<file path="src/rtl/mem_load_reader_if.sv">
// Memory read port between the load reader and a word-wide memory.
// Latency: none, plain wires; the reader issues one strobe per load.
// Backpressure: none; the memory answers with mem_rvalid whenever it is ready.
//
// Signals:
//   mem_req    reader -> memory  one-cycle read strobe
//   mem_addr   reader -> memory  word-aligned byte address
//   mem_rvalid memory -> reader  read data valid
//   mem_rdata  memory -> reader  little-endian read word
interface mem_load_reader_if;
    logic        mem_req;
    logic [31:0] mem_addr;
    logic        mem_rvalid;
    logic [31:0] mem_rdata;

    modport master (
        output mem_req,
        output mem_addr,
        input  mem_rvalid,
        input  mem_rdata
    );

    modport slave (
        input  mem_req,
        input  mem_addr,
        output mem_rvalid,
        output mem_rdata
    );
endinterface

</file>
<file path="src/rtl/mem_load_reader.sv">
// RV32I load unit: one word read per load, byte/halfword select and sign/zero extension.
// Latency: done 3 cycles after the start cycle with zero memory wait; timeout after TIMEOUT WAIT cycles.
// Backpressure: start is accepted only while idle (busy=0); start while busy is dropped.
//
// Ports: clk, rst (synchronous, active high); start/addr/funct3 load request;
//        rdata/done/busy/err load result and status; mem = memory read port (master side).
// Option: define MEM_LOAD_MISALIGN_CHECK_EN to flag misaligned LH/LHU/LW as errors
//         instead of issuing the read.
module mem_load_reader #(
    parameter int TIMEOUT = 255
) (
    input  logic                      clk,
    input  logic                      rst,
    input  logic                      start,
    input  logic [31:0]               addr,
    input  logic [2:0]                funct3,
    output logic [31:0]               rdata,
    output logic                      done,
    output logic                      busy,
    output logic                      err,
    mem_load_reader_if.master         mem
);

    localparam logic [7:0] TMO = 8'(TIMEOUT);

    typedef enum logic [1:0] {
        IDLE = 2'd0,
        REQ  = 2'd1,
        WAIT = 2'd2,
        DONE = 2'd3
    } state_t;

    state_t      state;
    state_t      state_nxt;

    logic [1:0]  addr_lo;
    logic [2:0]  funct3_q;
    logic [7:0]  cnt;
    logic [7:0]  cnt_inc;
    logic        timeout_hit;
    logic        f3_legal;
    logic        misalign;
    logic        load_ok;
    logic [7:0]  sel_byte;
    logic [15:0] sel_half;
    logic [31:0] ext_data;

    // Legality of the latched request decides in REQ whether a read is issued at all.
    always_comb begin
        f3_legal = 1'b0;
        case (funct3_q)
            3'b000, 3'b001, 3'b010, 3'b100, 3'b101: f3_legal = 1'b1;
            default:                                f3_legal = 1'b0;
        endcase
`ifdef MEM_LOAD_MISALIGN_CHECK_EN
        misalign = ((funct3_q[1:0] == 2'b01) && addr_lo[0]) ||
                   ((funct3_q == 3'b010) && (addr_lo != 2'b00));
`else
        misalign = 1'b0;
`endif
        load_ok = f3_legal && !misalign;
    end

    // The count includes the current WAIT cycle, so the abort happens on the
    // TIMEOUT-th WAIT cycle.
    always_comb begin
        cnt_inc     = cnt + 8'd1;
        timeout_hit = (cnt_inc == TMO);
    end

    // Lane select and extension of the returned word.
    always_comb begin
        sel_byte = mem.mem_rdata[7:0];
        case (addr_lo)
            2'd0:    sel_byte = mem.mem_rdata[7:0];
            2'd1:    sel_byte = mem.mem_rdata[15:8];
            2'd2:    sel_byte = mem.mem_rdata[23:16];
            default: sel_byte = mem.mem_rdata[31:24];
        endcase
        sel_half = addr_lo[1] ? mem.mem_rdata[31:16] : mem.mem_rdata[15:0];

        ext_data = mem.mem_rdata;
        case (funct3_q)
            3'b000:  ext_data = {{24{sel_byte[7]}}, sel_byte};
            3'b001:  ext_data = {{16{sel_half[15]}}, sel_half};
            3'b100:  ext_data = {24'd0, sel_byte};
            3'b101:  ext_data = {16'd0, sel_half};
            default: ext_data = mem.mem_rdata;
        endcase
    end

    always_ff @(posedge clk) begin
        if (rst) begin
            state <= IDLE;
        end else begin
            state <= state_nxt;
        end
    end

    always_comb begin
        state_nxt   = state;
        mem.mem_req = 1'b0;
        done        = 1'b0;
        busy        = 1'b1;
        case (state)
            IDLE: begin
                busy = 1'b0;
                if (start) begin
                    state_nxt = REQ;
                end
            end
            REQ: begin
                // A rejected request skips the memory entirely.
                mem.mem_req = load_ok;
                state_nxt   = load_ok ? WAIT : DONE;
            end
            WAIT: begin
                // rvalid on the timeout cycle still completes the load normally.
                if (mem.mem_rvalid || timeout_hit) begin
                    state_nxt = DONE;
                end
            end
            default: begin
                done      = 1'b1;
                state_nxt = IDLE;
            end
        endcase
    end

    always_ff @(posedge clk) begin
        if (rst) begin
            addr_lo      <= 2'd0;
            funct3_q     <= 3'd0;
            cnt          <= 8'd0;
            err          <= 1'b0;
            rdata        <= 32'd0;
            mem.mem_addr <= 32'd0;
        end else begin
            case (state)
                IDLE: begin
                    if (start) begin
                        addr_lo      <= addr[1:0];
                        funct3_q     <= funct3;
                        mem.mem_addr <= {addr[31:2], 2'b00};
                        err          <= 1'b0;
                        cnt          <= 8'd0;
                    end
                end
                REQ: begin
                    if (!load_ok) begin
                        err <= 1'b1;
                    end
                end
                WAIT: begin
                    if (mem.mem_rvalid) begin
                        rdata <= ext_data;
                    end else begin
                        cnt <= cnt_inc;
                        if (timeout_hit) begin
                            err <= 1'b1;
                        end
                    end
                end
                default: begin
                end
            endcase
        end
    end

endmodule
</file>
<file path="src/flat_wrapper.sv">
// flat-port wrapper written by rule: the top's interface ports become plain ports
module mem_load_reader_flat 
#(
    parameter int TIMEOUT = 255
)
  (clk, rst, start, addr, funct3, rdata, done, busy, err, mem_mem_req, mem_mem_addr, mem_mem_rvalid, mem_mem_rdata);
  mem_load_reader_if mem_i ();
  input  logic clk;
  input  logic rst;
  input  logic start;
  input  logic [31:0] addr;
  input  logic [2:0] funct3;
  output logic [31:0] rdata;
  output logic done;
  output logic busy;
  output logic err;
  output wire logic [$bits(mem_i.mem_req)-1:0] mem_mem_req;
  output wire logic [$bits(mem_i.mem_addr)-1:0] mem_mem_addr;
  input wire logic [$bits(mem_i.mem_rvalid)-1:0] mem_mem_rvalid;
  input wire logic [$bits(mem_i.mem_rdata)-1:0] mem_mem_rdata;
  assign mem_mem_req = mem_i.mem_req;
  assign mem_mem_addr = mem_i.mem_addr;
  assign mem_i.mem_rvalid = mem_mem_rvalid;
  assign mem_i.mem_rdata = mem_mem_rdata;
  mem_load_reader #(.TIMEOUT(TIMEOUT)) u_core (.clk(clk), .rst(rst), .start(start), .addr(addr), .funct3(funct3), .rdata(rdata), .done(done), .busy(busy), .err(err), .mem(mem_i));
endmodule
</file>
<file path="config.mk">
export PLATFORM = asap7
export DESIGN_NAME = mem_load_reader_flat
export DESIGN_NICKNAME = d
export VERILOG_FILES = /design/src/rtl/mem_load_reader_if.sv /design/src/rtl/mem_load_reader.sv /design/src/flat_wrapper.sv
export SDC_FILE = /design/constraint.sdc
export NUM_CORES = 1
export LEC_CHECK = 0
export ABC_CLOCK_PERIOD_IN_PS = 220
export BUFFER_PORTS_ARGS = -buffer_cell BUFx2_ASAP7_75t_R
export CORE_ASPECT_RATIO = 1.75
export CORE_UTILIZATION = 43
export CORNER = BC
export DETAILED_ROUTE_END_ITERATION = 8
export MAX_ROUTING_LAYER = M5
export PLACE_DENSITY = 0.75
export SLEW_MARGIN = 20
export SYNTH_ARGS = -nofsm -noshare
export SYNTH_HDL_FRONTEND = slang
export SYNTH_SLANG_ARGS = --single-unit
</file>
<file path="constraint.sdc">
# times in ps, capacitances in fF
create_clock -name clk -period 220 [get_ports clk]
set_input_delay 11 -clock clk [delete_from_list [all_inputs] [get_ports clk]]
set_output_delay 11 -clock clk [all_outputs]
set_load 10 [all_outputs]
</file>
# After elaboration in Yosys (flattened, before gate mapping)
# Index checks and enable logic that the tools add are counted.
[op_classes] add_sub_neg=1 eq_ne=14 mux=19 n_reduce_logical=13
[ops] operator="one-hot mux 32 bit (4 select lines)" n=1
[ops] operator="one-hot mux 8 bit (3 select lines)" n=1
[ops] operator="two-way mux 16 bit" n=1
[ops] operator="two-way mux 8 bit" n=2
[ops] operator="one-hot mux 8 bit (2 select lines)" n=1
[ops] operator="two-way mux 1 bit" n=9
[ops] operator="adder 8 x 1 -> 8 bit (second input constant)" n=1
[ops] operator="equality test 8 bit (second input constant)" n=1
[ops] operator="equality test 3 bit (second input constant)" n=2
[ops] operator="!= test 2 bit (second input constant)" n=3
[ops] operator="one-hot mux 2 bit (3 select lines)" n=1
[ops] operator="AND reduction 2 bit" n=3
[ops] operator="AND reduction 5 bit" n=1
[ops] operator="OR reduction 5 bit" n=1
[ops] operator="equality test 2 x 1 -> 1 bit (second input constant)" n=2
[ops] operator="equality test 2 bit (second input constant)" n=2
[ops] operator="logical NOT 2 bit" n=2
[ops] operator="two-way mux 2 bit" n=2
[ops] operator="!= test 2 x 1 -> 1 bit (second input constant)" n=2
[ops] operator="equality test 3 x 1 -> 1 bit (second input constant)" n=1
[ops] operator="equality test 3 x 2 -> 1 bit (second input constant)" n=1
[ops] operator="logical NOT 3 bit" n=1
[ops] operator="one-hot mux 1 bit (3 select lines)" n=1
[ops] operator="AND reduction 3 bit" n=1
[ops] operator="other kinds (4)" n=4
[word_totals] regBits=78 elab_cells=54

# Longest topological paths before layout
# Gate-level depths: netlist (run 1).
[depth] depth_word=5 depth_mapped=8 mapped_depth_nobuf=5

# Worst setup path after synthesis (run 1)
# Ideal clock, no wire load.
[synth_path] path_kind="reg-to-reg" from="register u_core.cnt[1]" to="register u_core.cnt[7]" setup_time_ps=15.3 t_arrival_ps=173.9 t_required_ps=204.7 slack_ps=30.8 stages_incl_launch_ff=6 n_path_buf=0 period_less_slack_ps=189.2 cell_sequence="DFFHQNx1 > OR4x1 > OR2x2 > OR4x1 > XOR2x2 > AND3x1"
[synth_via] elab_chain_cells=3
[synth_lines] item="start, declared" line_no="mem_load_reader.sv:38" text="logic [7:0] cnt;"
[synth_lines] item="start signal, assigned" line_no="mem_load_reader.sv:158" text="cnt <= cnt_inc;"
[synth_lines] item="adder 8 x 1 -> 8 bit" line_no="mem_load_reader.sv:67" text="cnt_inc = cnt + 8'd1;"
[synth_lines] item="two-way mux 8 bit" line_no="mem_load_reader.sv:155" text="if (mem.mem_rvalid) begin"
[synth_lines] item="one-hot mux 8 bit (2 select lines)" line_no="mem_load_reader.sv:139" text="case (state)"
# No other way between the ends. The select of a mux whose other input is x is not followed.
# A chain may end at the register's enable or synchronous reset.

# Worst setup path after layout (run 1)
[layout_path] from="register u_core.state[1]" to="register u_core.rdata[13]"
[layout_via] elab_chain_cells=2
[layout_lines] item="start, declared" line_no="mem_load_reader.sv:33" text="state_t state;"
[layout_lines] item="start signal, assigned" line_no="mem_load_reader.sv:96" text="state <= state_nxt;"
[layout_lines] item="equality test 2 bit" line_no="mem_load_reader.sv:139"
[layout_lines] item="AND reduction 2 bit (no source line)"
[layout_lines] item="end signal, assigned" line_no="mem_load_reader.sv:156" text="rdata <= ext_data;"
[layout_lines] item="end, declared" line_no="mem_load_reader.sv:17" text="output logic [31:0] rdata,"
# No other way between the ends.

==> results.cfg, run 1 <==
[run_status]
status = complete, no violations

[clock_tree]
numCtsBuffers = 9
ctsResizeCount = 0
cts_max_level = 3
cts_sinks = 78
clkTransAtPathRegs_ps = 21
cts_buffer_depth = 2
cts-root-buf = BUFx4
cts_tree = built
cts_setup_buffers = 0
ctsHoldBuffers = 91
clock_latency_ps = 48

[sta]
max-slew-margin-rel = 0.7470
rsz0062_at_grt = false
drv_slew = 0
final-hold-violation-count = 0
finalSetupViolations = 0
post-route-period-util = 0.9166
tns_ps = 0
fin_skew_ps = 3.515
layout_min_cycle_time_ps = 201.6
worst_pin_slew_ps = 80.97
max_freq_mhz = 4959

[routing]
drc = 0
firstDrtPassIters = 4
antenna_left = 0
wl_per_cell_um = 1.866
num_vias = 5417
drtIter0Drc = 247
finalWirelength_um = 1564
viasPerCell = 6.464

[logic_synthesis]
synthCells = 504
yosysTopAreaCell = DFFHQNx1
postSynth.asyncResetShare = 0
yosysWarnings = 1
synth_compound_gate_area_share = 0.3371
synthSimpleGateAreaFrac = 0.1728
avgSynthCellArea_um2 = 0.1227
synthFlopType = DFFHQNx1
synth_seq_cells = 78
synth_comb_area_leader = compound AO/OA/AOI/OAI gates
synth_commonest_cells = DFFHQNx1, INVx1, OA211x2, AO21x1, OR2x2
synth_fa_ha_area_frac = 0
yosysSeqAreaShare = 0.3678
synth-xor-area-share = 0.005186
synth_top_area_frac = 0.3678
yosysUniqueCellTypes = 31
synth_most_common_cell = DFFHQNx1
synth_area_leaders = DFFHQNx1, OA211x2, AO21x1
synth_area_um2 = 61.85

[floorplan]
die_x_um = 11.07
rows = 58
io_pins = 139
die_h_um = 17.86
die_area_um2 = 197.7
start_util = 0.4379
coreArea_um2 = 141.2

[worst_setup_path]
critical-path-slowest-cell = DFFHQNx1
worst_setup_path_start_kind = flop
critical-path-max-stage-delay_ps = 57
critPathMaxFanout = 22
arrival_ps = 248
worstPathRequired_ps = 266
path_cells = OR3x2 > BUFx3 > AOI21x1 > AOI221x1 > BUFx2
endpoint_kind = flop
criticalPathCategory = flop to flop

[hold_path]
hp-class = input pin to flop

[grt]
grt_max_degree = 45
overflow = 0
grt_use_total = 0.1267
grt_pass1_wl_um = 2488
grt_pass1_vias = 5347

[placed_design]
gp_congestion = 0.6565
hpwlAfterDp_um = 1136
portBuffers = 136

[final_layout]
fillCellCount = 761
multiInputGateArea_um2 = 31.87
nets = 788
area_delta_synth_final_pct = 32.70
diodes = 0
drive_gt1_frac = 0.5679
ff_latch_area_um2 = 22.74

[power_and_ir_drop]
fin_total_pwr_mw = 1.680
seq_power_share = 0.382
p_leak_nw = 50.86
pwr-share-comb = 0.393
switching_power_mw = 0.6488
clockPowerShare = 0.226
intPower_mw = 1.031
ir_worst_vdd_mv = 5.361
power.share.switching = 0.3863
p_per_area_nw_per_um2 = 20470

[run]
cap_viol_max_count = 0
-- power groups by stage --
stage	Clock [mW]	Sequential, mW	Combinational [mW]
5_1_grt	0.396	0.644	0.681
3_5_place_dp	0	0.663	0.614
6_report	0.379	0.641	0.660
4_1_cts	0.380	0.642	0.657
2_1_floorplan	0	0.654	0.514
3_3_place_gp	0	0.663	0.610
-- cells by family after synthesis --
logic type,after synthesis
xor+xnor,2
other cells,1
buf+inv,124
flops,78
simple gates,120
compound gates,179
-- metal layers --
layer  track usage  wire length, um  vias to the layer above
M5         0.04326               99                        0
M1               -                -                     2170
M6               -                0                        0
M4         0.02565              114                      100
M2          0.1801              493                     2788
M7               -                0                        -
M3          0.2206              857                      359
-- through the flow --
step / instances / utilization / worst slack, ps / area, um^2 / hold WS, ps
global route: 838 / 0.5811 / 8.116 / 82.07 / 0.5069
CTS: 838 / 0.5811 / 18.20 / 82.07 / 1.416
global placement: 731 / 0.5186 / 27.63 / 73.24 / 32.47
finish: 838 / 0.5811 / 18.35 / 82.07 / 2.792
detailed placement: 731 / 0.5186 / 27.61 / 73.24 / 32.71
floorplan: 505 / - / 30.81 / 61.89 / 16.58
-- placed cells by master, fill, tap and decap left out, drive strengths merged --
| cell | synthesis | routed |
|---|---|---|
| AND2 | 16 | 16 |
| AO221 | 18 | 18 |
| CKINVDC | 0 | 2 |
| AND3 | 6 | 6 |
| OR2 | 37 | 37 |
| AOI22 | 6 | 6 |
| OAI21 | 3 | 3 |
| NOR2 | 3 | 3 |
| OR4 | 8 | 8 |
| AOI211 | 1 | 1 |
| OA22 | 2 | 2 |
| DFFHQN | 78 | 78 |
| AO32 | 3 | 3 |
| NAND2 | 30 | 30 |
| AOI221 | 8 | 8 |
| AND4 | 1 | 1 |
| XOR2 | 2 | 2 |
| OA211 | 67 | 67 |
| TIELO | 1 | 2 |
| OR3 | 19 | 19 |
| AOI21 | 8 | 8 |
| INV | 81 | 85 |
| BUF | 43 | 254 |
| AO21 | 44 | 44 |
| OA21 | 19 | 19 |
-- flip-flops by register name (all words and copies together) (netlist names) --
| register | cells |
|---|---|
| u_core.addr_lo | 2 |
| u_core.cnt | 8 |
| u_core.err | 1 |
| u_core.funct3_q | 3 |
| u_core.mem.mem_addr | 30 |
| u_core.rdata | 32 |
| u_core.state | 2 |
-- critical path: cells and delay by family (launching register included) --
family	cells	cell delay [ps]
AOI/OAI and AO/OA	2	61
DFF	1	57
buffers and inverters	2	45
and+or+nand+nor	1	35
-- cell type report --
| type | count | area share |
|---|---|---|
| Tap cell | 116 | 0.04122 |
| Inverter | 81 | 0.04424 |
| Clock inverter | 6 | 0.01279 |
| Sequential cell | 78 | 0.2771 |
| Timing Repair Buffer | 244 | 0.2212 |
| Multi-Input combinational cell | 301 | 0.3883 |
| Tie cell | 2 | 0.001066 |
| Clock buffer | 10 | 0.01403 |
-- path summary, 6_finish.rpt --
check / cells past startpoint / startpoint / end / slack [ps]
setup / recovery: 5 / u_core.state[1]$_SDFFE_PP0P_ / u_core.rdata[13]$_SDFFE_PP0P_ / 18
hold / removal: 3 / mem_mem_rdata[0] / u_core.rdata[0]$_SDFFE_PP0P_ / 3
setup reg to reg: 5 / u_core.state[1]$_SDFFE_PP0P_ / u_core.rdata[13]$_SDFFE_PP0P_ / 18
hold reg to reg: 1 / u_core.err$_SDFFE_PP0P_ / u_core.err$_SDFFE_PP0P_ / 41
No activity file was read; power rests on OpenSTA's default activity.
==> run 2, diff against run 1 <==
--- a/config.mk
+++ b/config.mk
@@ -11,7 +11,7 @@
 export CORE_UTILIZATION = 43
 export CORNER = BC
 export DETAILED_ROUTE_END_ITERATION = 8
-export MAX_ROUTING_LAYER = M5
+export GPL_TIMING_DRIVEN = 0
 export PLACE_DENSITY = 0.75
 export SLEW_MARGIN = 20
 export SYNTH_ARGS = -nofsm -noshare
==> run 2 against run 1 <==
Net effect:
- power up 5.3%
- highest routed layer unchanged
- sequential share of layout area shrank 0.43 points
- maximum frequency rose by 1.1%
- sequential cell count unchanged
==> results.cfg, run 2 (synthesis gave the netlist of run 1 again) <==
[run_status]
status = complete, no violations

[routing]
antenna_left = 0
drc = 0
finalWirelength_um = 1629
drtIter0Drc = 177
wl_per_cell_um = 1.907
firstDrtPassIters = 6
num_vias = 5428
viasPerCell = 6.356

[worst_setup_path]
critPathMaxFanout = 8
worst_setup_path_start_kind = flop
arrival_ps = 247
critical-path-max-stage-delay_ps = 54
path_cells = OA211x2 > OA21x2 > AO21x1 > AOI21x1 > AOI221x1 > BUFx2
worstPathRequired_ps = 268
endpoint_kind = flop
criticalPathCategory = flop to flop
ff2ff_path_depth = 6
critical-path-slowest-cell = DFFHQNx1

[sta]
layout_min_cycle_time_ps = 199.4
fin_skew_ps = 3.260
rsz0062_at_grt = false
post-route-period-util = 0.9066
drv_slew = 0
fin_ws_ps = 20.56
final-hold-violation-count = 0
max-slew-margin-rel = 0.8136
worst_pin_slew_ps = 59.66
max_freq_mhz = 5014
tns_ps = 0
finalSetupViolations = 0

[final_layout]
area_delta_synth_final_pct = 34.77
ff_latch_area_um2 = 22.74
largest_register_ffs = 32
diodes = 0
final_util = 0.5902
nets = 804
fillCellCount = 754
drive_gt1_frac = 0.5759
largest_register = u_core.rdata
layout_common_cells = BUFx2, DFFHQNx1, INVx1, OA211x2, AO21x1
design_area_um2 = 83.35
layout_commonest_cell = BUFx2
reg.largest.list = u_core.rdata x32, u_core.mem.mem_addr x30, u_core.cnt x8
multiInputGateArea_um2 = 31.86

[clock_tree]
cts_setup_buffers = 0
cts_max_level = 3
numCtsBuffers = 9
cts_buffer_depth = 2
cts_tree = built
cts-root-buf = BUFx4
cts_sinks = 78
clock_latency_ps = 48
clkTransAtPathRegs_ps = 20

[placed_design]
dpl_cell_area_um2 = 75.12
hpwlAfterDp_um = 1264
gp_congestion = 0.6554
pre_cts_slack_ps = 23.54
portBuffers = 135

[floorplan]
die_area_um2 = 197.7
rows = 58
coreArea_um2 = 141.2
io_pins = 139
die_h_um = 17.86
die_x_um = 11.07
start_util = 0.4379

[power_and_ir_drop]
p_leak_nw = 52.46
ir_worst_vdd_mv = 6.320
p_per_area_nw_per_um2 = 21220

[grt]
overflow = 0
grt_max_degree = 15
m4_usage = 0.02951
grt_pass1_vias = 5580
use_m2 = 0.1648
use_m3 = 0.2404
busiest_layer = M3
grt_use_total = 0.1006
grt_pass1_wl_um = 2555

[run]
cap_viol_max_count = 0

[hold_path]
hp-class = input pin to flop
whs_path_depth = 4
-- run 2: cell types whose count changed in the layout (fill, tap and decap cells not counted), moves of 2 or more --
| cell | previous run | this run |
|---|---|---|
| BUFx3 | 15 | 7 |
| INVx5 | 0 | 2 |
| BUFx24 | 0 | 2 |
| BUFx2 | 227 | 251 |
-- run 2: per-layer routing --
metal	share of wire	wire (um)
M2	0.29	470
M3	0.56	920
M6	0	0
M4	0.080	130
M7	0	0
M5	0.066	107
-- run 2: critical path, delay by kind of cell (launching register included) --
family                 cells  cell delay, ps
buffers and inverters      1              18
AOI/OAI and AO/OA          5             124
DFF                        1              54
-- run 2: report_power, final --
part | internal, mW | leakage (nW) | switching [mW]
registers | 0.611 | 12.7 | 0.0252
clock network | 0.238 | 1.95 | 0.214
logic | 0.277 | 37.8 | 0.403
-- run 2: worst paths after layout --
path	start	endpoint	slack (ps)
max	u_core.addr_lo[1]$_SDFFE_PP0P_	u_core.rdata[12]$_SDFFE_PP0P_	21
max reg2reg	u_core.addr_lo[1]$_SDFFE_PP0P_	u_core.rdata[12]$_SDFFE_PP0P_	21
min reg2reg	u_core.err$_SDFFE_PP0P_	u_core.err$_SDFFE_PP0P_	41
min	rst	u_core.rdata[8]$_SDFFE_PP0P_	4
-- run 2: final cells by class --
type / count / area share
clock inverters: 4 / 0.004723
well taps: 116 / 0.04058
repair buffers: 217 / 0.1898
clock buffers: 12 / 0.02239
plain buffers: 43 / 0.04285
tie cells: 2 / 0.001050
multi-input cells: 301 / 0.3822
inverters: 81 / 0.04355
flip-flops and latches: 78 / 0.2729
-- run 2: through the flow --
stage	hold WS [ps]	instances	power [mW]
floorplan	16.58	505	1.168
global placement	32.30	756	1.295
detailed placement	31.65	756	1.300
CTS	3.499	854	1.769
global route	3.730	854	1.809
finish	4.476	854	1.769
-- run 2: what timing repair did --
action | 4_1_cts | 5_1_grt
endpoints found under the setup margin | 0 | 0
hold buffers | 82 | 0
gates resized for setup | 0 | 0
endpoints found under the hold margin | 68 | 0
==> run 3, diff against run 2 <==
--- a/config.mk
+++ b/config.mk
@@ -5,6 +5,7 @@
 export SDC_FILE = /design/constraint.sdc
 export NUM_CORES = 1
 export LEC_CHECK = 0
+export ABC_AREA = 1
 export ABC_CLOCK_PERIOD_IN_PS = 220
 export BUFFER_PORTS_ARGS = -buffer_cell BUFx2_ASAP7_75t_R
 export CORE_ASPECT_RATIO = 1.75
==> run 3 against run 2 <==
Net effect:
- utilization up 5.0 points
- sequential cell count unchanged
- power up 3.9%
- setup slack worse by 14 ps
- sequential power up 3.5%
- sequential share of layout area down 1.0 points
- clock-buffer cell count down 1
- die area down 4.0%
- critical endpoint is now u_core.rdata[4]$_SDFFE_PP0P_
- final cell count up 8.5%
- design area up 4.1%
- critical path depth up 3
- global-route usage up 0.59 points
==> results.cfg, run 3 <==
[run_status]
status = complete, no violations

[worst_setup_path]
endpoint = u_core.rdata[4]$_SDFFE_PP0P_
endpoint_kind = flop
worstPathRequired_ps = 261
regToRegSetupSlack_ps = 7
critPathMaxFanout = 10
crit-reg2reg-capture = u_core.rdata[4]$_SDFFE_PP0P_
criticalPathCategory = flop to flop
ff2ff_path_depth = 9
r2r-start = u_core.state[1]$_SDFFE_PP0P_
startpoint = u_core.state[1]$_SDFFE_PP0P_
arrival_ps = 255
worst_setup_path_start_kind = flop

[grt]
grt_max_degree = 14
overflow = 0
busiest_layer = M3
grt_pass1_wl_um = 2605
m4_usage = 0.03162
grt_use_total = 0.1065
grt_pass1_vias = 5531
use_m3 = 0.2445
use_m2 = 0.1930

[final_layout]
reg.largest.list = u_core.rdata x32, u_core.mem.mem_addr x30, u_core.cnt x8
ff_latch_area_um2 = 22.77
diodes = 0
largest_register_ffs = 32
drive_gt1_frac = 0.5781
multiInputGateArea_um2 = 29.42
nets = 880
largest_register = u_core.rdata
area_delta_synth_final_pct = 47.31
final_util = 0.6407
fillCellCount = 671
layout_commonest_cell = BUFx2
layout_common_cells = BUFx2, INVx1, OA21x2, DFFHQNx1, AOI21x1

[sta]
tns_ps = 0
post-route-period-util = 0.9701
finalSetupViolations = 0
max-slew-margin-rel = 0.7598
layout_min_cycle_time_ps = 213.4
max_freq_mhz = 4685
drv_slew = 0
fin_ws_ps = 6.568
worst_pin_slew_ps = 76.86
fin_skew_ps = 2.548
final-hold-violation-count = 0
rsz0062_at_grt = false

[routing]
firstDrtPassIters = 4
num_vias = 5622
antenna_left = 0
drc = 0
viasPerCell = 6.065
wl_per_cell_um = 1.841
finalWirelength_um = 1707
drtIter0Drc = 117

[logic_synthesis]
synth_most_common_cell = INVx1
yosysWarnings = 1
synthCells = 486
synth_area_um2 = 58.92
yosysTopAreaCell = DFFHQNx1
postSynth.asyncResetShare = 0
avgSynthCellArea_um2 = 0.1212
synth_seq_cells = 78
synth_area_leaders = DFFHQNx1, OA21x2, AOI21x1
yosysUniqueCellTypes = 29
synth_commonest_cells = INVx1, OA21x2, DFFHQNx1, AOI21x1, AO21x1
synth_top_area_frac = 0.3860
yosysSeqAreaShare = 0.3860
synthFlopType = DFFHQNx1

[clock_tree]
clock_latency_ps = 48
cts_max_level = 3
cts_sinks = 78
clkTransAtPathRegs_ps = 18
numCtsBuffers = 9
cts_tree = built
cts_buffer_depth = 2
cts-root-buf = BUFx4

[power_and_ir_drop]
clockPowerShare = 0.205
intPower_mw = 1.118
p_leak_nw = 51.25
seq_power_share = 0.358
switching_power_mw = 0.7197
power.share.switching = 0.3915
ir_worst_vdd_mv = 4.936
pwr-share-comb = 0.437
p_per_area_nw_per_um2 = 21180

[floorplan]
die_area_um2 = 189.7
die_h_um = 17.48
coreArea_um2 = 135.5
io_pins = 139
start_util = 0.4349
rows = 57
die_x_um = 10.85

[run]
cap_viol_max_count = 0

[placed_design]
portBuffers = 135
pre_cts_slack_ps = 17.18
gp_congestion = 0.5606
hpwlAfterDp_um = 1174

[hold_path]
hp-class = input pin to flop
-- run 3: cell count changes in the layout (fill, tap and decap cells not counted), sizes merged, moves of 7 or more --
cell   before  now
AO221      18    0
AOI21       8   55
BUF       272  352
INV        85  101
NAND2      30   20
NOR2        3   18
OA21       19   84
OA211      67    4
OR2        37    0
OR3        19    0
OR4         8    1
-- run 3: worst min path at each step --
stage / depth (start not counted) / to / slack, ps / startpoint
2_1_floorplan: 2 / u_core.rdata[1]$_SDFFE_PP0P_ / 16 / mem_mem_rdata[1]
3_3_place_gp: 2 / u_core.mem.mem_addr[20]$_SDFFE_PP0P_ / 28 / addr[20]
3_5_place_dp: 2 / u_core.mem.mem_addr[22]$_SDFFE_PP0P_ / 28 / addr[22]
4_1_cts: 3 / u_core.rdata[0]$_SDFFE_PP0P_ / -19 / mem_mem_rdata[0]
5_1_grt: 5 / u_core.rdata[7]$_SDFFE_PP0P_ / 2 / mem_mem_rdata[23]
6_report: 5 / u_core.rdata[21]$_SDFFE_PP0P_ / 4 / mem_mem_rdata[21]
-- run 3: metrics by stage --
| stage | hold slack [ps] | cells | cell area (um^2) | total power [mW] |
|---|---|---|---|---|
| floorplan | 15.55 | 487 | 58.96 | 1.235 |
| global placement | 28.13 | 736 | 72.13 | 1.368 |
| detailed placement | 28.13 | 736 | 72.13 | 1.374 |
| CTS | -18.91 | 901 | 84.86 | 1.816 |
| global route | 1.578 | 927 | 86.79 | 1.883 |
| finish | 3.777 | 927 | 86.79 | 1.838 |
-- run 3: cell type report --
class                   instances  area share
plain buffers                  29     0.02654
clock buffers                  11     0.01646
clock inverters                 4    0.004032
inverters                      97     0.04989
multi-input cells             280      0.3390
flip-flops and latches         78      0.2624
well taps                     114     0.03830
tie cells                       2    0.001008
repair buffers                312      0.2624
-- run 3: cell families (layout without fill, tap and decap cells) --
logic type / Yosys count / in the layout / synth area share
compound gates: 211 / 211 / 0.3841
buf+inv: 127 / 453 / 0.1138
flops: 78 / 78 / 0.3860
simple gates: 69 / 69 / 0.1153
other cells: 1 / 2 / 0.0007424
-- run 3: worst max-delay path: stages, from the launching register on --
cell and delay, ps:
DFFHQNx2 50, INVx1 14, AND2x2 21, NAND2x1 12, BUFx2 27, BUFx3 29, AOI21x1 10, BUFx2 16
AOI21x1 9, BUFx2 15
-- run 3: power by group through the flow --
stage / Combinational, mW / Clock [mW] / Sequential (mW)
CTS: 0.778 / 0.381 / 0.657
global placement: 0.691 / 0 / 0.677
finish: 0.803 / 0.377 / 0.658
detailed placement: 0.696 / 0 / 0.677
floorplan: 0.562 / 0 / 0.673
global route: 0.827 / 0.396 / 0.660
-- run 3: repair_timing --
item | 4_1_cts | 5_1_grt
setup buffers | 0 | 2
setup endpoints to repair | 1 | 11
gates resized for setup | 1 | 1
endpoints found under the hold margin | 70 | 17
hold buffers | 151 | 24
-- run 3: layer usage --
metal	wire, um	vias up
M4	149	81
M1	-	2228
M7	0	-
M2	531	2942
M6	0	0
M5	69	0
M3	957	371
